<file path="config.mk">
export PLATFORM = asap7
export DESIGN_NAME = enokida_mem_arbiter_flat
export DESIGN_NICKNAME = d
export VERILOG_FILES = /design/src/rtl/enokida_arb_pkg.sv /design/src/rtl/enokida_mem_arbiter_if.sv /design/src/rtl/enokida_arb_pick.sv /design/src/rtl/enokida_mem_arbiter.sv /design/src/flat_wrapper.sv
export SDC_FILE = /design/constraint.sdc
export NUM_CORES = 1
export LEC_CHECK = 0
export BUFFER_PORTS_ARGS = -buffer_cell BUFx3_ASAP7_75t_R
export CORE_ASPECT_RATIO = 1.1
export CORE_MARGIN = 1.2
export CORE_UTILIZATION = 43
export CORNER = BC
export CTS_BUF_LIST = BUFx8_ASAP7_75t_R
export CTS_CLUSTER_DIAMETER = 8
export DETAILED_ROUTE_END_ITERATION = 7
export GPL_TIMING_DRIVEN = 1
export PLACE_DENSITY_LB_ADDON = 0.3
export SETUP_SLACK_MARGIN = 20.0
export SYNTH_ARGS = -nofsm -noshare
export SYNTH_HDL_FRONTEND = slang
export SYNTH_SLANG_ARGS = --single-unit
</file>
<file path="constraint.sdc">
# times in ps, capacitances in fF
create_clock -name clk -period 220 [get_ports clk]
set_input_delay 44 -clock clk [delete_from_list [all_inputs] [get_ports clk]]
set_output_delay 44 -clock clk [all_outputs]
set_load 0.5 [all_outputs]
</file>
<file path="src/rtl/enokida_arb_pkg.sv">
// Shared types for the Enokida memory arbiter: FSM states, owner encoding and
// the starvation counter width.
package enokida_arb_pkg;

  typedef enum logic [1:0] {
    StIdle,
    StAddr,
    StResp
  } arb_state_e;

  typedef enum logic {
    OwnM0 = 1'b0,
    OwnM1 = 1'b1
  } owner_e;

  // Wide enough for any starvation limit in 1..15.
  localparam int unsigned StarveCntWidth = 4;

endpackage

</file>
<file path="src/rtl/enokida_mem_arbiter_if.sv">
// Bundle of the two requester ports, the shared memory port and the per-master
// completion counters seen by the Enokida memory arbiter.
interface enokida_mem_arbiter_if #(
  parameter int unsigned ADDR_WIDTH = 16,
  parameter int unsigned DATA_WIDTH = 32
);
  localparam int unsigned BeWidth = DATA_WIDTH / 8;

  logic                  m0_req_i;
  logic [ADDR_WIDTH-1:0] m0_addr_i;
  logic                  m0_we_i;
  logic [BeWidth-1:0]    m0_be_i;
  logic [DATA_WIDTH-1:0] m0_wdata_i;
  logic                  m0_gnt_o;
  logic                  m0_rvalid_o;
  logic [DATA_WIDTH-1:0] m0_rdata_o;

  logic                  m1_req_i;
  logic [ADDR_WIDTH-1:0] m1_addr_i;
  logic                  m1_we_i;
  logic [BeWidth-1:0]    m1_be_i;
  logic [DATA_WIDTH-1:0] m1_wdata_i;
  logic                  m1_gnt_o;
  logic                  m1_rvalid_o;
  logic [DATA_WIDTH-1:0] m1_rdata_o;
  logic                  m1_enable_i;

  logic                  mem_req_o;
  logic [ADDR_WIDTH-1:0] mem_addr_o;
  logic                  mem_we_o;
  logic [BeWidth-1:0]    mem_be_o;
  logic [DATA_WIDTH-1:0] mem_wdata_o;
  logic                  mem_gnt_i;
  logic                  mem_rvalid_i;
  logic [DATA_WIDTH-1:0] mem_rdata_i;

  logic [31:0]           m0_grants_o;
  logic [31:0]           m1_grants_o;

  // Arbiter side.
  modport slave (
    input  m0_req_i, m0_addr_i, m0_we_i, m0_be_i, m0_wdata_i,
    output m0_gnt_o, m0_rvalid_o, m0_rdata_o,
    input  m1_req_i, m1_addr_i, m1_we_i, m1_be_i, m1_wdata_i, m1_enable_i,
    output m1_gnt_o, m1_rvalid_o, m1_rdata_o,
    output mem_req_o, mem_addr_o, mem_we_o, mem_be_o, mem_wdata_o,
    input  mem_gnt_i, mem_rvalid_i, mem_rdata_i,
    output m0_grants_o, m1_grants_o
  );

  // Environment side: requesters plus memory.
  modport master (
    output m0_req_i, m0_addr_i, m0_we_i, m0_be_i, m0_wdata_i,
    input  m0_gnt_o, m0_rvalid_o, m0_rdata_o,
    output m1_req_i, m1_addr_i, m1_we_i, m1_be_i, m1_wdata_i, m1_enable_i,
    input  m1_gnt_o, m1_rvalid_o, m1_rdata_o,
    input  mem_req_o, mem_addr_o, mem_we_o, mem_be_o, mem_wdata_o,
    output mem_gnt_i, mem_rvalid_i, mem_rdata_i,
    input  m0_grants_o, m1_grants_o
  );

endinterface

</file>
<file path="src/rtl/enokida_arb_pick.sv">
// Combinational owner selection: M0 has fixed priority unless M1 has been
// passed over STARVE_LIMIT times in a row.
module enokida_arb_pick
  import enokida_arb_pkg::*;
#(
  parameter int unsigned STARVE_LIMIT = 4
) (
  input  logic                      m0_req_i,
  input  logic                      m1_req_i,
  input  logic                      m1_enable_i,
  input  logic [StarveCntWidth-1:0] starve_cnt_i,
  output logic                      pick_valid_o,
  output owner_e                    pick_owner_o
);

  localparam logic [StarveCntWidth-1:0] StarveMax = StarveCntWidth'(STARVE_LIMIT);

  logic m1_contending;
  assign m1_contending = m1_req_i & m1_enable_i;

  always_comb begin
    pick_valid_o = 1'b1;
    pick_owner_o = OwnM0;
    if (m1_contending && (starve_cnt_i == StarveMax)) begin
      pick_owner_o = OwnM1;
    end else if (m0_req_i) begin
      pick_owner_o = OwnM0;
    end else if (m1_contending) begin
      pick_owner_o = OwnM1;
    end else begin
      pick_valid_o = 1'b0;
    end
  end

endmodule

</file>
<file path="src/rtl/enokida_mem_arbiter.sv">
// Two-master arbiter for a single RI5CY-style memory port: one outstanding
// transaction, responses routed back to the owner, completions counted.
module enokida_mem_arbiter
  import enokida_arb_pkg::*;
#(
  parameter int unsigned ADDR_WIDTH   = 16,
  parameter int unsigned DATA_WIDTH   = 32,
  parameter int unsigned STARVE_LIMIT = 4
) (
  input logic                  clk,
  input logic                  rst_n,
  enokida_mem_arbiter_if.slave bus
);

  localparam int unsigned BeWidth = DATA_WIDTH / 8;
  localparam logic [StarveCntWidth-1:0] StarveMax = StarveCntWidth'(STARVE_LIMIT);

  arb_state_e                state_q, state_d;
  owner_e                    owner_q, owner_d;
  logic [StarveCntWidth-1:0] starve_q, starve_d;
  logic [31:0]               m0_cnt_q, m0_cnt_d;
  logic [31:0]               m1_cnt_q, m1_cnt_d;

  logic                      pick_valid;
  owner_e                    pick_owner;
  logic                      m1_contending;
  logic                      owner_req;

  logic                      mem_req;
  logic [ADDR_WIDTH-1:0]     mem_addr;
  logic                      mem_we;
  logic [BeWidth-1:0]        mem_be;
  logic [DATA_WIDTH-1:0]     mem_wdata;
  logic                      m0_gnt, m1_gnt;
  logic                      m0_rvalid, m1_rvalid;
  logic [DATA_WIDTH-1:0]     m0_rdata, m1_rdata;

  enokida_arb_pick #(
    .STARVE_LIMIT(STARVE_LIMIT)
  ) u_pick (
    .m0_req_i    (bus.m0_req_i),
    .m1_req_i    (bus.m1_req_i),
    .m1_enable_i (bus.m1_enable_i),
    .starve_cnt_i(starve_q),
    .pick_valid_o(pick_valid),
    .pick_owner_o(pick_owner)
  );

  assign m1_contending = bus.m1_req_i & bus.m1_enable_i;
  assign owner_req     = (owner_q == OwnM1) ? bus.m1_req_i : bus.m0_req_i;

  always_comb begin
    state_d   = state_q;
    owner_d   = owner_q;
    starve_d  = starve_q;
    m0_cnt_d  = m0_cnt_q;
    m1_cnt_d  = m1_cnt_q;
    mem_req   = 1'b0;
    mem_addr  = '0;
    mem_we    = 1'b0;
    mem_be    = '0;
    mem_wdata = '0;
    m0_gnt    = 1'b0;
    m1_gnt    = 1'b0;
    m0_rvalid = 1'b0;
    m1_rvalid = 1'b0;
    m0_rdata  = '0;
    m1_rdata  = '0;

    case (state_q)
      StIdle: begin
        if (pick_valid) begin
          state_d = StAddr;
          owner_d = pick_owner;
        end
        // Count only M0 wins that actually made a contending M1 wait.
        if (pick_valid && (pick_owner == OwnM1)) begin
          starve_d = '0;
        end else if (pick_valid && m1_contending) begin
          starve_d = (starve_q == StarveMax) ? starve_q : starve_q + StarveCntWidth'(1);
        end else if (!m1_contending) begin
          starve_d = '0;
        end
      end
      StAddr: begin
        mem_req = 1'b1;
        unique case (owner_q)
          OwnM0: begin
            mem_addr  = bus.m0_addr_i;
            mem_we    = bus.m0_we_i;
            mem_be    = bus.m0_be_i;
            mem_wdata = bus.m0_wdata_i;
            m0_gnt    = bus.mem_gnt_i;
          end
          OwnM1: begin
            mem_addr  = bus.m1_addr_i;
            mem_we    = bus.m1_we_i;
            mem_be    = bus.m1_be_i;
            mem_wdata = bus.m1_wdata_i;
            m1_gnt    = bus.mem_gnt_i;
          end
        endcase
        if (bus.mem_gnt_i) begin
          state_d = StResp;
        end
      end
      StResp: begin
        if (bus.mem_rvalid_i) begin
          state_d = StIdle;
          unique case (owner_q)
            OwnM0: begin
              m0_rvalid = 1'b1;
              m0_rdata  = bus.mem_rdata_i;
              m0_cnt_d  = m0_cnt_q + 32'd1;
            end
            OwnM1: begin
              m1_rvalid = 1'b1;
              m1_rdata  = bus.mem_rdata_i;
              m1_cnt_d  = m1_cnt_q + 32'd1;
            end
          endcase
        end
      end
      default: state_d = StIdle;
    endcase
  end

  always_ff @(posedge clk or negedge rst_n) begin
    if (!rst_n) begin
      state_q  <= StIdle;
      owner_q  <= OwnM0;
      starve_q <= '0;
      m0_cnt_q <= '0;
      m1_cnt_q <= '0;
    end else begin
      state_q  <= state_d;
      owner_q  <= owner_d;
      starve_q <= starve_d;
      m0_cnt_q <= m0_cnt_d;
      m1_cnt_q <= m1_cnt_d;
    end
  end

  assign bus.mem_req_o   = mem_req;
  assign bus.mem_addr_o  = mem_addr;
  assign bus.mem_we_o    = mem_we;
  assign bus.mem_be_o    = mem_be;
  assign bus.mem_wdata_o = mem_wdata;
  assign bus.m0_gnt_o    = m0_gnt;
  assign bus.m1_gnt_o    = m1_gnt;
  assign bus.m0_rvalid_o = m0_rvalid;
  assign bus.m1_rvalid_o = m1_rvalid;
  assign bus.m0_rdata_o  = m0_rdata;
  assign bus.m1_rdata_o  = m1_rdata;
  assign bus.m0_grants_o = m0_cnt_q;
  assign bus.m1_grants_o = m1_cnt_q;

  // The owner must keep its request up until the memory grants it.
  owner_req_held: assert property (
    @(posedge clk) disable iff (!rst_n) (state_q == StAddr) |-> owner_req
  );

endmodule

</file>
<file path="src/flat_wrapper.sv">
// flat-port wrapper written by rule: the top's interface ports become plain ports
module enokida_mem_arbiter_flat import enokida_arb_pkg::*;
#(
  parameter int unsigned ADDR_WIDTH   = 16,
  parameter int unsigned DATA_WIDTH   = 32,
  parameter int unsigned STARVE_LIMIT = 4
)
  (clk, rst_n, bus_m0_req_i, bus_m0_addr_i, bus_m0_we_i, bus_m0_be_i, bus_m0_wdata_i, bus_m0_gnt_o, bus_m0_rvalid_o, bus_m0_rdata_o, bus_m1_req_i, bus_m1_addr_i, bus_m1_we_i, bus_m1_be_i, bus_m1_wdata_i, bus_m1_enable_i, bus_m1_gnt_o, bus_m1_rvalid_o, bus_m1_rdata_o, bus_mem_req_o, bus_mem_addr_o, bus_mem_we_o, bus_mem_be_o, bus_mem_wdata_o, bus_mem_gnt_i, bus_mem_rvalid_i, bus_mem_rdata_i, bus_m0_grants_o, bus_m1_grants_o);
  enokida_mem_arbiter_if #(.ADDR_WIDTH(ADDR_WIDTH), .DATA_WIDTH(DATA_WIDTH)) bus_i ();
  input logic clk;
  input logic rst_n;
  input wire logic [$bits(bus_i.m0_req_i)-1:0] bus_m0_req_i;
  input wire logic [$bits(bus_i.m0_addr_i)-1:0] bus_m0_addr_i;
  input wire logic [$bits(bus_i.m0_we_i)-1:0] bus_m0_we_i;
  input wire logic [$bits(bus_i.m0_be_i)-1:0] bus_m0_be_i;
  input wire logic [$bits(bus_i.m0_wdata_i)-1:0] bus_m0_wdata_i;
  output wire logic [$bits(bus_i.m0_gnt_o)-1:0] bus_m0_gnt_o;
  output wire logic [$bits(bus_i.m0_rvalid_o)-1:0] bus_m0_rvalid_o;
  output wire logic [$bits(bus_i.m0_rdata_o)-1:0] bus_m0_rdata_o;
  input wire logic [$bits(bus_i.m1_req_i)-1:0] bus_m1_req_i;
  input wire logic [$bits(bus_i.m1_addr_i)-1:0] bus_m1_addr_i;
  input wire logic [$bits(bus_i.m1_we_i)-1:0] bus_m1_we_i;
  input wire logic [$bits(bus_i.m1_be_i)-1:0] bus_m1_be_i;
  input wire logic [$bits(bus_i.m1_wdata_i)-1:0] bus_m1_wdata_i;
  input wire logic [$bits(bus_i.m1_enable_i)-1:0] bus_m1_enable_i;
  output wire logic [$bits(bus_i.m1_gnt_o)-1:0] bus_m1_gnt_o;
  output wire logic [$bits(bus_i.m1_rvalid_o)-1:0] bus_m1_rvalid_o;
  output wire logic [$bits(bus_i.m1_rdata_o)-1:0] bus_m1_rdata_o;
  output wire logic [$bits(bus_i.mem_req_o)-1:0] bus_mem_req_o;
  output wire logic [$bits(bus_i.mem_addr_o)-1:0] bus_mem_addr_o;
  output wire logic [$bits(bus_i.mem_we_o)-1:0] bus_mem_we_o;
  output wire logic [$bits(bus_i.mem_be_o)-1:0] bus_mem_be_o;
  output wire logic [$bits(bus_i.mem_wdata_o)-1:0] bus_mem_wdata_o;
  input wire logic [$bits(bus_i.mem_gnt_i)-1:0] bus_mem_gnt_i;
  input wire logic [$bits(bus_i.mem_rvalid_i)-1:0] bus_mem_rvalid_i;
  input wire logic [$bits(bus_i.mem_rdata_i)-1:0] bus_mem_rdata_i;
  output wire logic [$bits(bus_i.m0_grants_o)-1:0] bus_m0_grants_o;
  output wire logic [$bits(bus_i.m1_grants_o)-1:0] bus_m1_grants_o;
  assign bus_i.m0_req_i = bus_m0_req_i;
  assign bus_i.m0_addr_i = bus_m0_addr_i;
  assign bus_i.m0_we_i = bus_m0_we_i;
  assign bus_i.m0_be_i = bus_m0_be_i;
  assign bus_i.m0_wdata_i = bus_m0_wdata_i;
  assign bus_m0_gnt_o = bus_i.m0_gnt_o;
  assign bus_m0_rvalid_o = bus_i.m0_rvalid_o;
  assign bus_m0_rdata_o = bus_i.m0_rdata_o;
  assign bus_i.m1_req_i = bus_m1_req_i;
  assign bus_i.m1_addr_i = bus_m1_addr_i;
  assign bus_i.m1_we_i = bus_m1_we_i;
  assign bus_i.m1_be_i = bus_m1_be_i;
  assign bus_i.m1_wdata_i = bus_m1_wdata_i;
  assign bus_i.m1_enable_i = bus_m1_enable_i;
  assign bus_m1_gnt_o = bus_i.m1_gnt_o;
  assign bus_m1_rvalid_o = bus_i.m1_rvalid_o;
  assign bus_m1_rdata_o = bus_i.m1_rdata_o;
  assign bus_mem_req_o = bus_i.mem_req_o;
  assign bus_mem_addr_o = bus_i.mem_addr_o;
  assign bus_mem_we_o = bus_i.mem_we_o;
  assign bus_mem_be_o = bus_i.mem_be_o;
  assign bus_mem_wdata_o = bus_i.mem_wdata_o;
  assign bus_i.mem_gnt_i = bus_mem_gnt_i;
  assign bus_i.mem_rvalid_i = bus_mem_rvalid_i;
  assign bus_i.mem_rdata_i = bus_mem_rdata_i;
  assign bus_m0_grants_o = bus_i.m0_grants_o;
  assign bus_m1_grants_o = bus_i.m1_grants_o;
  enokida_mem_arbiter #(.ADDR_WIDTH(ADDR_WIDTH), .DATA_WIDTH(DATA_WIDTH), .STARVE_LIMIT(STARVE_LIMIT)) u_core (.clk(clk), .rst_n(rst_n), .bus(bus_i));
endmodule
</file>
<file path="asap7_excerpts/config.mk">
# From asap7/config.mk (excerpt)
# A value set with ?= is a default, which the design's own settings replace.
export DONT_USE_CELLS          = *x1p*_ASAP7* *xp*_ASAP7*
export DONT_USE_CELLS          += SDF* ICG*
export IO_PLACER_H             ?= M4
export IO_PLACER_V             ?= M5
export MIN_ROUTING_LAYER       ?= M2
export MIN_CLK_ROUTING_LAYER   ?= M4
export MAX_ROUTING_LAYER       ?= M7
</file>
<file path="asap7_excerpts/tech.lef">
# From asap7/lef/asap7_tech_1x_201209.lef (excerpt)
LAYER M1
  TYPE ROUTING ;
  DIRECTION VERTICAL ;
  PITCH 0.036 ;
  WIDTH 0.018 ;
END M1
LAYER M2
  TYPE ROUTING ;
  DIRECTION HORIZONTAL ;
  WIDTH 0.018 ;
  PITCH 0.045 0.036 ;
END M2
LAYER M3
  TYPE ROUTING ;
  DIRECTION VERTICAL ;
  PITCH 0.036 ;
  WIDTH 0.018 ;
END M3
LAYER M4
  TYPE ROUTING ;
  DIRECTION HORIZONTAL ;
  PITCH 0.048 ;
  WIDTH 0.024 ;
END M4
LAYER M5
  TYPE ROUTING ;
  DIRECTION VERTICAL ;
  PITCH 0.048 ;
  WIDTH 0.024 ;
END M5
LAYER M6
  TYPE ROUTING ;
  DIRECTION HORIZONTAL ;
  PITCH 0.064 ;
  WIDTH 0.032 ;
END M6
LAYER M7
  TYPE ROUTING ;
  DIRECTION VERTICAL ;
  PITCH 0.064 ;
  WIDTH 0.032 ;
  TYPE ROUTING ;
  DIRECTION VERTICAL ;
END M7
# From asap7/lef/asap7sc7p5t_28_R_1x_220121a.lef (excerpt)
SITE asap7sc7p5t
  CLASS CORE ;
  SIZE 0.054 BY 0.270 ;
END asap7sc7p5t
</file>
<file path="asap7_excerpts/setRC.tcl">
# From asap7/setRC.tcl (excerpt)
# kohm/um and fF/um, for estimates until the routed wires are extracted.
set_layer_rc -layer M2 -resistance 4.62311E-02 -capacitance 1.84542E-01
set_layer_rc -layer M3 -resistance 3.63251E-02 -capacitance 1.53955E-01
set_layer_rc -layer M4 -resistance 2.03083E-02 -capacitance 1.89434E-01
set_layer_rc -layer M5 -resistance 1.93005E-02 -capacitance 1.71593E-01
set_layer_rc -layer M6 -resistance 1.18619E-02 -capacitance 1.76146E-01
set_layer_rc -layer M7 -resistance 1.25311E-02 -capacitance 1.47030E-01
set_wire_rc -signal -resistance 3.23151E-02 -capacitance 1.73323E-01
set_wire_rc -clock -resistance 5.13971E-02 -capacitance 1.44549E-01
</file>
<file path="asap7_excerpts/cells.lib">
/* An excerpt, not the whole library; the values are those that the flow read. It holds, for a
   selection of cell families, the type with the most total area after synthesis of run 1. It also
   covers part of the worst setup path after synthesis of run 1. Delay tables are given for some
   arcs of that path. Units and nominal conditions, the same in each file, are given once. Other
   cells, attributes and tables are omitted. */
/* asap7/lib/NLDM/asap7sc7p5t_SIMPLE_RVT_FF_nldm_211120.lib.gz */
library (asap7sc7p5t_SIMPLE_RVT_FF_nldm_250407) {
  delay_model : table_lookup;
  capacitive_load_unit (1,ff);
  leakage_power_unit : "1pW";
  time_unit : "1ps";
  voltage_unit : "1V";
  nom_temperature : 0;
  nom_voltage : 0.77;
  operating_conditions (FF_0.77_0) {
    process : 1;
    temperature : 0;
    voltage : 0.77;
  }
  lu_table_template (delay_template_7x7) {
    variable_1 : input_net_transition;
    variable_2 : total_output_net_capacitance;
  }
  cell (AND2x2_ASAP7_75t_R) {
    area : 0.08748;
    cell_leakage_power : 91.3895;
    leakage_power () {
      value : 91.3895;
    }
    pin (Y) {
      direction : output;
      function : "(A * B)";
      max_capacitance : 92.16;
    }
    pin (A) {
      direction : input;
      capacitance : 0.565527;
    }
    pin (B) {
      direction : input;
      capacitance : 0.577011;
    }
  }
  cell (OR4x1_ASAP7_75t_R) {
    area : 0.10206;
    pin (Y) {
      direction : output;
      function : "(A) + (B) + (C) + (D)";
      max_capacitance : 46.08;
      timing () {
        related_pin : "D";
        timing_sense : positive_unate;
        timing_type : combinational;
        cell_fall (delay_template_7x7) {
          index_1 ("5, 10, 20, 40, 80, 160, 320");
          index_2 ("0.72, 1.44, 2.88, 5.76, 11.52, 23.04, 46.08");
          values ( \
            "25.4774, 28.3551, 33.0621, 40.9857, 55.1036, 82.0395, 135.341", \
            "26.2724, 29.148, 33.85, 41.7729, 55.8902, 82.8226, 136.125", \
            "27.7786, 30.6621, 35.3639, 43.2724, 57.4055, 84.3501, 137.654", \
            "30.1552, 33.0999, 37.8695, 45.8455, 59.9948, 86.9274, 140.229", \
            "33.5614, 36.5843, 41.473, 49.6212, 63.9987, 91.0379, 144.367", \
            "39.403, 42.5948, 47.7187, 56.1561, 70.6351, 97.8213, 151.307", \
            "50.4451, 53.9127, 59.4377, 68.282, 83.3181, 110.779, 164.325" \
          );
        }
      }
    }
    pin (A) {
      direction : input;
      capacitance : 0.65693;
    }
    pin (B) {
      direction : input;
      capacitance : 0.613645;
    }
    pin (C) {
      direction : input;
      capacitance : 0.612334;
    }
    pin (D) {
      direction : input;
      capacitance : 0.630443;
    }
  }
  cell (XNOR2x2_ASAP7_75t_R) {
    area : 0.16038;
    cell_leakage_power : 154.365;
    leakage_power () {
      value : 154.365;
    }
    pin (Y) {
      direction : output;
      function : "(A * B) + (!A * !B)";
      max_capacitance : 92.16;
    }
    pin (A) {
      direction : input;
      capacitance : 1.08224;
    }
    pin (B) {
      direction : input;
      capacitance : 1.01434;
    }
  }
}
/* asap7/lib/NLDM/asap7sc7p5t_SEQ_RVT_FF_nldm_220123.lib */
library (asap7sc7p5t_SEQ_RVT_FF_nldm_220123) {
  lu_table_template (delay_template_7x7) {
    variable_1 : input_net_transition;
    variable_2 : total_output_net_capacitance;
  }
  cell (DFFASRHQNx1_ASAP7_75t_R) {
    area : 0.37908;
    leakage_power () {
      value : 190.671;
    }
    pin (QN) {
      direction : output;
      function : "IQN";
      max_capacitance : 46.08;
      timing () {
        related_pin : "CLK";
        timing_sense : non_unate;
        timing_type : rising_edge;
        cell_fall (delay_template_7x7) {
          index_1 ("5, 10, 20, 40, 80, 160, 320");
          index_2 ("0.72, 1.44, 2.88, 5.76, 11.52, 23.04, 46.08");
          values ( \
            "36.5224, 40.4407, 46.7566, 56.3899, 71.9257, 99.6584, 153.253", \
            "38.0546, 41.9779, 48.2945, 57.9249, 73.4601, 101.169, 154.744", \
            "40.8568, 44.7739, 51.0991, 60.73, 76.2625, 103.966, 157.508", \
            "45.0069, 48.9207, 55.2367, 64.8754, 80.4174, 108.155, 161.747", \
            "50.5199, 54.4289, 60.7485, 70.3828, 85.9414, 113.695, 167.257", \
            "57.7569, 61.6462, 67.9493, 77.5765, 93.1119, 120.851, 174.49", \
            "66.8251, 70.6945, 76.9778, 86.5942, 102.135, 129.85, 183.41" \
          );
        }
      }
    }
    pin (CLK) {
      direction : input;
      capacitance : 0.503152;
    }
    pin (D) {
      direction : input;
      capacitance : 0.623429;
    }
    pin (RESETN) {
      direction : input;
      capacitance : 0.802909;
    }
    pin (SETN) {
      direction : input;
      capacitance : 1.16446;
    }
    ff (IQN,IQNN) {
      clear : "!SETN";
      clocked_on : "CLK";
      next_state : "!D";
      preset : "!RESETN";
    }
  }
}
</file>
=== Yosys cells after proc, flatten, opt, wreduce, memory -nomap -nowiden ===
Index checks and enable logic that the tools add are counted.

* Flip-flop bits (word level): 71
* Bits in latches: 0
* RAM bits: 0
* Memory bits (read-only): 0
* Output and inout bits: 186
* Logic and storage cells: 65
* Memories: 0

* Add/subtract/negate cells: 3
* $mul: 0
* Divide/modulo/power cells: 0
* Order comparisons: 0
* Eq/ne operators: 8
* Shift operators: 0
* Mux-type cells: 38
* Bitwise logic cells: 2
* Reductions and logical operators: 9

{| class="wikitable"
|+ Operators with widths
! operator !! number
|-
| $mux 32 || 7
|-
| $add 32x1->32 const B || 2
|-
| $pmux 32 s2 || 1
|-
| $pmux 16 s2 || 1
|-
| $mux 4 || 5
|-
| $mux 1 || 17
|-
| $mux 16 || 1
|-
| $reduce_and 3->1 || 4
|-
| $pmux 4 s2 || 1
|-
| $mux 2 || 3
|-
| $pmux 2 s3 || 1
|-
| $add 4x1->4 const B || 1
|-
| $eq 4x3->1 const B || 1
|-
| $ne 2x2->1 const B || 2
|-
| $logic_and 1x1->1 || 3
|-
| $ne 3x2->1 const B || 1
|-
| $ne 3x3->1 const B || 1
|-
| $eq 2x1->1 const B || 1
|-
| $eq 2x2->1 const B || 1
|-
| $logic_not 2->1 || 1
|-
| $ne 2x1->1 const B || 1
|-
| $pmux 1 s2 || 1
|-
| $reduce_and 2->1 || 1
|-
| $and 1x1->1 || 1
|-
| $not 1->1 || 1
|}

=== Longest topological paths before layout ===
Gate-level depths: netlist of run 1.

* Depth in word-level cells: 7
* Depth in mapped cells: 7

=== Cells and area by module ===
A second synthesis of run 1 with hierarchy kept.

* Cells, all modules: 588
* Area, all modules: 74.300 um^2

{| class="wikitable"
|+ Modules (own cells, without submodules)
! module !! times used !! cells each !! area an instance (um^2) !! sequential area each (um^2)
|-
| enokida_mem_arbiter || 1 || 583 || 73.862 || 26.915
|-
| enokida_arb_pick || 1 || 5 || 0.437 || 0.000
|}

=== Worst setup path after synthesis of run 1 ===
Ideal clock, no wire load.

* Kind: flip-flop to flip-flop
* Start point: register u_core.m1_cnt_q[4] (netlist: u_core.bus.m1_grants_o[4])
* End point: register u_core.m1_cnt_q[28] (netlist: u_core.bus.m1_grants_o[28])
* Data arrival time: 209.6 ps
* Setup slack: -4.8 ps
* Cell stages (with the launch flop): 6
* Buffers on the path: 0
* Period minus slack after synthesis: 224.8 ps
* Path through: DFFASRHQNx1 > OR4x2 > OR4x1 > OR4x2 > OR5x1 > XNOR2x1

* Cells in the longest elaborated chain, start to end: 1

{| class="wikitable"
|+ RTL lines
! what !! RTL line !! source
|-
| from (decl) || enokida_mem_arbiter.sv:22 || <nowiki>logic [31:0] m1_cnt_q, m1_cnt_d;</nowiki>
|-
| from (signal assigned) || enokida_mem_arbiter.sv:140 || <nowiki>m1_cnt_q <= m1_cnt_d;</nowiki>
|-
| $add 32x1->32 || enokida_mem_arbiter.sv:119 || <nowiki>m1_cnt_d = m1_cnt_q + 32'd1;</nowiki>
|}

No other way between the ends.
A chain may end at the register's enable or synchronous reset.

=== Worst setup path after layout of run 1 ===
* Start point: register u_core.owner_q
* End point: output port bus_mem_wdata_o[24]

* Cells in the longest elaborated chain, start to end: 3

{| class="wikitable"
|+ RTL lines
! what !! RTL line !! source
|-
| from (decl) || enokida_mem_arbiter.sv:19 || <nowiki>owner_e owner_q, owner_d;</nowiki>
|-
| from (signal assigned) || enokida_mem_arbiter.sv:131 || <nowiki>owner_q <= OwnM0;</nowiki>
|-
| from (signal assigned) || enokida_mem_arbiter.sv:137 || <nowiki>owner_q <= owner_d;</nowiki>
|-
| $not 1->1 (no source line) || -- ||
|-
| $pmux 32 s2 (*) || enokida_mem_arbiter.sv:87 || <nowiki>unique case (owner_q)</nowiki>
|-
| $mux 32 (*) || enokida_mem_arbiter.sv:70 || <nowiki>case (state_q)</nowiki>
|-
| to (decl) || flat_wrapper.sv:33 || <nowiki>output wire logic [$bits(bus_i.mem_wdata_o)-1:0] bus_mem_wdata_o;</nowiki>
|}

Every way passes the cells marked *; elsewhere a longest branch is shown, timed or not.

=== Cells and area after synthesis of run 1, for the excerpt's cell types ===
{| class="wikitable"
|+ Cells by type
! library cell !! number !! total area (um^2)
|-
| DFFASRHQNx1 || 71 || 26.915
|-
| AND2x2 || 180 || 15.746
|-
| XNOR2x2 || 48 || 7.698
|-
| OR4x1 || 34 || 3.470
|-
| other types (21) || 260 || 20.995
|-
| total || 593 || 74.825
|}

=== Cell delays on the worst setup path before layout of run 1 ===
Ideal clock, no wire load.

* Kind: flip-flop to flip-flop
* Clock arrival at the launching flip-flop: 0.0 ps

{| class="wikitable"
|+ Arcs
! library cell !! arc !! edges !! input slew (ps) !! load capacitance (fF) !! cell delay (ps) !! arrival at the output (ps)
|-
| DFFASRHQNx1 || CLK to QN || rise to fall || 0.0 || 4.03 || 49.1 || 49.1
|-
| OR4x2 || A to Y || fall to fall || 32.3 || 4.67 || 41.5 || 90.6
|-
| OR4x1 || D to Y || fall to fall || 20.7 || 1.27 || 30.1 || 120.7
|-
| OR4x2 || D to Y || fall to fall || 13.3 || 5.58 || 41.1 || 161.7
|-
| OR5x1 || E to Y || fall to fall || 22.9 || 1.70 || 38.2 || 200.0
|-
| XNOR2x1 || B to Y || fall to rise || 16.9 || 0.62 || 9.6 || 209.6
|}

* Data arrival time: 209.6 ps
* Required time: 204.8 ps
* Setup slack: -4.8 ps

==> flow_summary.toml, run 1 <==
[detailed_routing]
wl_per_cell_microns = 2.06
wl_m3_microns = 1030
firstDrtPassIters = 4
drt_iter0_markers = 123
via_count = 7310
drc = 0
ant_nets = 0
routed_wl_microns = 2430
vias_per_cell = 6.18
wl_m4_microns = 392
wl_m2_microns = 747

[global_route]
grt_pass1_wl_microns = 3650
grt_overflow_total = 0
gr-usage-all-layers_pct = 11.7
grt_max_degree = 35
grt_pass1_vias = 6919

[critical_path]
worst-setup-path-type = "reg2out"
critPathMaxFanout = 28
worstPathArrival_ps = 204
cp.required_ps = 176
crit_path_start_kind = "flip-flop"
critPathCaptureType = "primary output"

[synthesis]
post_synth_instance_area_sq_um = 74.8
yosys_warnings = 1
synth_cell_types = 25
netlist_instances = 593
synth_comb_area_leader = "simple AND/OR/NAND/NOR gates"
synthTopCellsByArea = "DFFASRHQNx1 (36%), AND2x2 (21%), XNOR2x2 (10%)"
ys_ff_latch = 71
syn_area_per_cell_sq_um = 0.126
yosysTopAreaCell = "DFFASRHQNx1"
synth_compound_area_share_pct = 8.32
yosysSeqAreaShare_pct = 36.0
synth_xor_area_share_pct = 12.6
yosys.area_share.simple_pct = 35.6
synthAdderAreaFrac_pct = 0
yosysTopAreaCellShare_pct = 36.0

[sta]
fin_crit_sh_pct = 113
hold_viol = 0
skew_ps = 2.78
whs_ps = 9.59
relSlewSlack_pct = 73.1
post-route-min-period_ps = 248
rsz0062_at_grt = "yes"
finalSetupViolations = 122
slew_violations = 0
fin_ws_ps = -28.1
max_slew.worst_pin.slew_ps = 86.1
fmax_ghz = 4.03

[floorplan]
die_x_microns = 15.0
start_util_pct = 44.2
die_h_microns = 16.2
ioPinCount = 331
core_sq_um = 169
dieArea_sq_um = 243
num_rows = 50

[cts]
cts_sinks = 71
clk_pin_slew_ps = 13
cts_tree = "done"
cts_root_buf = "BUFx8"
insertion_delay_ps = 42
ctsHtreeMaxLevel = 3
cts_inserted_buffers = 9
cts_buffer_depth = 2

[layout]
area_delta_synth_final_pct = 64.9
nFillCells = 864
fin_nets = 1222
stdcell_count = 1182
drive_gt1_share_pct = 65.3
antenna_cells = 0
utilization_pct = 72.9

[placement]
pre_cts_ws_ps = 1.36
place_congestion = 0.570
placed_cells = 1118
hpwl_microns = 1880
portBuffers = 330

[power]
fin_total_pwr_mw = 2.67
p_leak_nw = 93.5
ir_worst_vdd_v = 0.00617
p_per_area_nw_per_um2 = 21700

[run_status]
status = "complete, but fails checks"
failed_checks = "setup timing"

[job]
max-cap-violations = 0

[min_path]
min-delay-path-class = "in2async"
[where the power goes]
| part | switching, mW | internal, mW | leakage (nW) |
|---|---|---|---|
| sequential | 0.0506 | 0.470 | 8.11 |
| combinational | 0.661 | 1.10 | 83.7 |
| clock | 0.180 | 0.213 | 1.70 |
| total | 0.892 | 1.78 | 93.5 |
[cells in the final DEF (no fill, tap or decap), types with 4 or more instances in the layout]
master and instances:
AND2x2 150, AND2x4 30, AND3x1 8, AO21x1 58
BUFx3 393, BUFx6f 31, BUFx8 10, DFFASRHQNx1 71
INVx1 75, INVx2 5, NAND2x1 4, NOR2x1 10
OAI21x1 5, OR2x2 8, OR3x1 13, OR3x2 4
OR4x1 34, OR4x2 7, OR5x1 12, TIEHIx1 71
XNOR2x1 10, XNOR2x2 48
[per-stage QoR]
step                area, sq um  TNS (ps)
floorplan                  78.4     -14.2
global route                123     -2975
finish                      123     -2276
detailed placement          113         0
global placement            113         0
CTS                         122     -1977
[worst paths after layout]
kind                                             from                          to  slack [ps]  cells past startpoint
max in group asynchronous                       rst_n          u_core.starve_q[0]         150                      2
max                                    u_core.owner_q         bus_mem_wdata_o[24]         -28                      6
min reg2reg                u_core.bus.m1_grants_o[31]  u_core.bus.m1_grants_o[31]          43                      2
min in group clk                        bus_mem_gnt_i           u_core.state_q[1]          20                      2
max reg2reg                         u_core.state_q[0]  u_core.bus.m1_grants_o[22]          -3                      8
min                                             rst_n  u_core.bus.m1_grants_o[19]          10                      1
[area by class of cell]
cell class                      count  area (sq um)  area share (%)
Clock inverter                      6         0.335           0.272
Tap cell                          100          2.92            2.36
Multi-Input combinational cell    416          44.5            36.1
Clock buffer                       10          1.75            1.42
Tie cell                           71          3.11            2.52
Inverter                           77          3.47            2.81
Timing Repair Buffer              431          40.3            32.7
Sequential cell                    71          26.9            21.8
[registers in the layout, summed over array words and instances (netlist names)]
register / cells
u_core.bus.m0_grants_o: 32
u_core.bus.m1_grants_o: 32
u_core.starve_q: 4
u_core.state_q: 2
u_core.owner_q: 1
[metal layers]
| layer | global-route usage [%] | up-vias | share of wire [%] |
|---|---|---|---|
| M2 | 22.2 | 3681 | 31 |
| M7 | 0 | - | 0 |
| M3 | 21.1 | 620 | 42 |
| M4 | 8.71 | 216 | 16 |
| M5 | 6.37 | 6 | 11 |
| M1 | - | 2783 | - |
| M6 | 0 | 4 | 0 |
[repair_timing]
| item | 4_1_cts | 5_1_grt |
|---|---|---|
| gates resized for setup | 70 | 22 |
| gates cloned | 8 | 2 |
| setup buffers | 30 | 8 |
| hold buffers | 0 | 0 |
| setup endpoints to repair | 156 | 174 |
| pin swaps | 54 | 27 |
[Yosys cell counts, drive strengths merged]
cell       number
DFFASRHQN      71
INV            77
AO21           58
OR5            12
OA211           1
OA21            3
OR4            41
XNOR2          58
AND5            2
AND3            9
OAI22           1
NOR2           13
OAI21           5
AND2          180
BUF            28
AND4            2
TIEHI           1
OR2             8
OR3            19
NAND2           4
[critical path, cell delays in order, from the launching register on]
cell	delay, ps
DFFASRHQNx1	42
BUFx6f	17
BUFx10	19
AND2x4	27
AO21x1	15
AND2x2	14
BUFx3	12
[cells by family (layout without fill, tap and decap cells)]
family	after synthesis	after routing
AND/OR/NAND/NOR	290	290
buffers and inverters	105	524
flip-flops	71	71
AO/OA/AOI/OAI	68	68
XOR/XNOR	58	58
other	1	71
Power figures use the tool's default switching activity.
==> inputs of run 2 (changes only) <==
Settings changed: REMOVE_ABC_BUFFERS set to 1.
==> run 2 against run 1 <==
  * The flow still finishes with violations (setup timing)
  * Clock skew shrank 0.50 ps
  * Die area is the same
  * Non-clock buffer count shrank 3
  * Utilization grew 1.1 points
  * Critical path type unchanged
  * Largest cell class unchanged
==> flow_summary.toml, run 2 (synthesis results as in run 1) <==
[cts]
ctsHtreeMaxLevel = 3
cts_tree = "done"
insertion_delay_ps = 40
cts_sinks = 71
cts_root_buf = "BUFx8"
cts_inserted_buffers = 9
clk_pin_slew_ps = 12
cts_buffer_depth = 2

[placement]
place_congestion = 0.612
hpwl_microns = 1930
portBuffers = 330

[sta]
relSlewSlack_pct = 72.7
finalSetupViolations = 123
fmax_ghz = 4.17
post-route-min-period_ps = 240
max_slew.worst_pin.slew_ps = 87.3
whs_ps = 14.1
tns_ps = -1991
hold_viol = 0
skew_ps = 2.29
slew_violations = 0
fin_ws_ps = -19.8
fin_crit_sh_pct = 109
rsz0062_at_grt = "yes"

[detailed_routing]
drt_iter0_markers = 174
wl_per_cell_microns = 2.08
routed_wl_microns = 2450
firstDrtPassIters = 4
via_count = 7214
drc = 0
ant_nets = 0
vias_per_cell = 6.13

[job]
max-cap-violations = 0

[floorplan]
start_util_pct = 44.2
die_x_microns = 15.0
ioPinCount = 331
core_sq_um = 169
num_rows = 50
die_h_microns = 16.2
dieArea_sq_um = 243

[power]
ir_worst_vdd_v = 0.00997
p_per_area_nw_per_um2 = 21800
p_leak_nw = 95.9

[layout]
drive_gt1_share_pct = 65.1
fin_nets = 1219
nFillCells = 862
antenna_cells = 0
multi_input_area_sq_um = 45.9
layout_common_cells = "BUFx3 (375), AND2x2 (127), INVx1 (76), DFFASRHQNx1 (71), TIEHIx1 (71)"
area_delta_synth_final_pct = 67.4
regArea_sq_um = 26.9
final_common_cell = "BUFx3"

[global_route]
grt_overflow_total = 0
grt_pass1_wl_microns = 3610
grt_max_degree = 40
gr-usage-all-layers_pct = 11.7
grt_pass1_vias = 7010

[critical_path]
crit_slowest_cell = "DFFASRHQNx1"
crit_chain = "BUFx6f -> BUFx12f -> AND2x4 -> AO21x1 -> AND2x2 -> BUFx3"
cp_num_buf_inv = 3
crit_path_start_kind = "flip-flop"
worst-setup-path-type = "reg2out"
critPathMaxFanout = 10
critPathCaptureType = "primary output"
slowest_delay_ps = 50
critPathTopFamily = "buffers and inverters"
cp.required_ps = 176
worstPathArrival_ps = 196

[min_path]
min-delay-path-class = "in2async"

[run_status]
failed_checks = "setup timing"
status = "complete, but fails checks"
run 2: changes by cell type in the layout (fill, tap and decap cells not counted):
cell / previous run / this run
INVx2: 5 / 2
NOR2x1: 10 / 11
AND2x2: 150 / 127
AND2x4: 30 / 53
NAND2x2: 0 / 1
INVx3: 2 / 1
BUFx4f: 2 / 1
BUFx6f: 31 / 47
BUFx3: 393 / 375
NOR2x2: 3 / 2
NAND2x1: 4 / 3
INVx4: 1 / 2
INVx1: 75 / 76
run 2: worst paths after layout:
check	startpoint	to	slack, ps	cells past startpoint
worst max-delay path	u_core.owner_q	bus_mem_wdata_o[3]	-20	6
worst min-delay path	rst_n	u_core.bus.m0_grants_o[20]	14	1
worst max register to register	u_core.state_q[1]	u_core.bus.m0_grants_o[3]	-10	10
worst min register to register	u_core.bus.m1_grants_o[31]	u_core.bus.m1_grants_o[31]	42	2
max in group asynchronous	rst_n	u_core.state_q[1]	146	2
min in group clk	bus_mem_gnt_i	u_core.state_q[1]	21	2
run 2: cell type report:
cell class                 count  area share, %
multi-input combinational    416           36.6
timing repair buffer         428           32.7
sequential                    71           21.5
inverter                      77           2.78
tie                           71           2.48
tap                          100           2.33
clock buffer                  10           1.40
clock inverter                 4          0.163
run 2: routing by layer:
metal / routed length, microns / global-route usage, % / vias to the layer above
M1: - / - / 2778
M2: 706 / 20.6 / 3621
M3: 1120 / 22.5 / 639
M4: 446 / 9.48 / 176
M5: 180 / 5.30 / 0
M6: 0 / 0 / 0
M7: 0 / 0 / -
run 2: where the power goes:
part	internal, mW	switching, mW	leakage (nW)
registers	0.471	0.0487	8.11
logic	1.14	0.685	86.2
clock network	0.210	0.169	1.62
run 2: timing repair:
item,4_1_cts,5_1_grt
resized for setup,97,47
gates cloned,9,1
endpoints found under the setup margin,156,169
endpoints found under the hold margin,0,0
setup buffers,17,14
hold buffers,0,0
pin swaps,58,33
run 2: stage by stage:
step	setup WS [ps]	cells	power (mW)	util (%)	instance area (sq um)
finish	-19.8	1177	2.73	74.0	125
global route	-24.0	1177	2.81	74.0	125
CTS	-17.6	1162	2.67	71.9	122
detailed placement	1.27	1122	2.05	66.8	113
global placement	2.80	1122	2.05	66.8	113
floorplan	-164	635	1.39	-	75.7
==> inputs of run 3 (changes only) <==
Settings changed: ABC_AREA set to 1, CORE_UTILIZATION 43 to 45, MAX_ROUTING_LAYER set to M5.
==> run 3 against run 2 <==
  * Power decreased by 10%
  * Non-clock buffer count fell by 47
  * Utilization is 3.7 points lower
  * Die area grew 9.5%
  * Global-route usage grew 4.2 points
  * Maximum frequency up 1.6%
  * Cell area up 5.9%
  * Worst setup slack improved by 3.9 ps
  * Area after synthesis is 16% higher
  * The run still ends with setup timing unresolved
  * Sequential share of layout area is 1.2 points lower
  * Clock skew is 1.1 ps higher
==> flow_summary.toml, run 3 <==
[cts]
cts_root_buf = "BUFx8"
cts_sinks = 71
ctsHtreeMaxLevel = 3
clk_pin_slew_ps = 13
cts_inserted_buffers = 9
insertion_delay_ps = 41
cts_buffer_depth = 2
cts_tree = "done"

[critical_path]
crit_path_start_kind = "flip-flop"
worst-setup-path-type = "reg2out"
slowest_delay_ps = 47
r2r_cells = 9
cp.required_ps = 176
r2r-end = "u_core.bus.m0_grants_o[28]"
crit_chain = "BUFx3 -> NOR2x2 -> BUFx6f -> OA21x2 -> OA21x2 -> BUFx3"
rrSetupSlack_ps = -1
critPathTopFamily = "buffers and inverters"
critPathMaxFanout = 15
worstPathArrival_ps = 192
critPathCaptureType = "primary output"
cp_num_buf_inv = 3
timing.rr.start = "u_core.state_q[0]"
crit_slowest_cell = "DFFASRHQNx1"

[synthesis]
yosys_warnings = 1
synth-async-reset-ratio_pct = 100
post_synth_instance_area_sq_um = 87.1
yosysSeqAreaShare_pct = 30.9
ys_ff_latch = 71
synth_xor_area_share_pct = 9.94
netlist_instances = 725
synthTopCellsByCount = "NOR2x1 (184), INVx1 (125), OA21x2 (112), NAND2x1 (72), DFFASRHQNx1 (71)"
yosysTopAreaCell = "DFFASRHQNx1"
yosys.area_share.simple_pct = 35.1
yosysTopAreaCellShare_pct = 30.9
ys.flop_type = "DFFASRHQNx1"
syn_area_per_cell_sq_um = 0.120
synth_compound_area_share_pct = 15.1
synth_cell_types = 22
synth_comb_area_leader = "simple AND/OR/NAND/NOR gates"
synthTopCellsByArea = "DFFASRHQNx1 (31%), NOR2x1 (18%), OA21x2 (13%)"
synthAdderAreaFrac_pct = 0
synth_most_common_cell = "NOR2x1"

[power]
switching_share_pct = 36.3
ir_worst_vdd_v = 0.00709
p_leak_nw = 87.1
p_switching_mw = 0.888
pwr-share-seq_pct = 17.6
p_clk_share_pct = 15.8
p_int_mw = 1.56
combPwrFrac_pct = 66.6
p_per_area_nw_per_um2 = 18500

[sta]
rsz0062_at_grt = "yes"
whs_ps = 13.9
hold_viol = 0
fin_crit_sh_pct = 107
slew_violations = 0
post-route-min-period_ps = 236
fmax_ghz = 4.24
max_slew.worst_pin.slew_ps = 97.7
relSlewSlack_pct = 69.5
skew_ps = 3.34
fin_ws_ps = -15.9
finalSetupViolations = 123

[floorplan]
core_sq_um = 189
start_util_pct = 46.2
num_rows = 53
die_h_microns = 17.0
dieArea_sq_um = 266
ioPinCount = 331
die_x_microns = 15.7

[placement]
placed_cells = 1223
portBuffers = 330
dpl_cell_area_sq_um = 122
hpwl_microns = 2240
place_congestion = 0.657
pre_cts_ws_ps = 13.7

[run_status]
status = "complete, but fails checks"
failed_checks = "setup timing"

[layout]
stdcell_count = 1270
final_common_cell = "BUFx3"
fin_nets = 1305
drive_gt1_share_pct = 55.7
finalInstanceArea_sq_um = 133
area_delta_synth_final_pct = 52.2
nFillCells = 1007
antenna_cells = 0
layout_common_cells = "BUFx3 (350), NOR2x1 (140), INVx1 (123), OA21x2 (112)"
utilization_pct = 70.3

[detailed_routing]
wl_per_cell_microns = 2.14
wl_m4_microns = 420
firstDrtPassIters = 4
vias_per_cell = 6.06
routed_wl_microns = 2720
wl_m2_microns = 859
ant_nets = 0
drc = 0
drt_iter0_markers = 106
wl_m3_microns = 1240
via_count = 7702

[global_route]
grt_max_degree = 45
gr-usage-all-layers_pct = 15.9
grt_pass1_vias = 7496
grt_overflow_total = 0
grt_pass1_wl_microns = 4020

[min_path]
min-delay-path-class = "in2async"

[job]
max-cap-violations = 0
==> run 3: timing repair <==
action                                  CTS  global route
endpoints found under the setup margin  136           161
hold endpoints to repair                  0             0
hold buffers                              0             0
resized for setup                        70            36
pin swaps                                23            22
setup buffers                            20             5
cloned                                    7             0
==> run 3: cell families after synthesis <==
group,count (synthesis)
compound gates,128
xor+xnor,54
buf+inv,155
flops,71
other cells,1
simple gates,316
==> run 3: per-stage QoR <==
step | power, mW | TNS [ps]
3_5_place_dp | 1.87 | 0
4_1_cts | 2.43 | -1477
3_3_place_gp | 1.86 | 0
6_report | 2.45 | -1646
2_1_floorplan | 1.35 | -31898
5_1_grt | 2.53 | -2321
==> run 3: how the worst max path moves through the flow <==
stage,startpoint,endpoint,slack [ps],cells past startpoint
after floorplan,u_core.owner_q,u_core.bus.m1_grants_o[30],-314,6
after global placement,bus_mem_rvalid_i,u_core.bus.m1_grants_o[31],14,6
after detailed placement,bus_mem_rvalid_i,u_core.bus.m1_grants_o[23],14,6
after CTS,u_core.state_q[0],bus_mem_addr_o[8],-16,6
after global routing,u_core.state_q[1],bus_m1_rdata_o[8],-22,6
final,u_core.state_q[0],bus_mem_be_o[1],-16,6
==> run 3: metal layers <==
| metal | track usage (%) | vias up | part of all wire, % |
|---|---|---|---|
| M7 | - | - | 0 |
| M6 | - | 0 | 0 |
| M5 | 5.45 | 0 | 7.1 |
| M4 | 8.89 | 198 | 15 |
| M3 | 23.6 | 557 | 46 |
| M2 | 22.4 | 3965 | 32 |
| M1 | - | 2982 | - |
==> run 3: final cells by class <==
type	count	area, sq um	share of cell area, %
clock buffer	9	1.57	1.19
clock inverter	6	0.452	0.341
inverter	128	5.67	4.28
multi-input combinational	498	56.3	42.5
sequential	71	26.9	20.3
tap	106	3.09	2.33
tie	71	3.11	2.34
timing repair buffer	381	35.5	26.8
==> run 3: power groups by stage <==
stage | clock network, mW | logic [mW] | registers (mW)
2_1_floorplan | 0 | 0.869 | 0.485
5_1_grt | 0.406 | 1.69 | 0.434
3_5_place_dp | 0 | 1.42 | 0.442
6_report | 0.386 | 1.63 | 0.432
4_1_cts | 0.392 | 1.61 | 0.431
3_3_place_gp | 0 | 1.42 | 0.442
==> run 3: worst register-to-register path: cells and delay by family, from the launching register on <==
family | cells | stage delay (ps)
xor gates and xnor gates | 1 | 25
and+or+nand+nor | 4 | 61
DFF | 1 | 47
buffers and inverters | 4 | 76
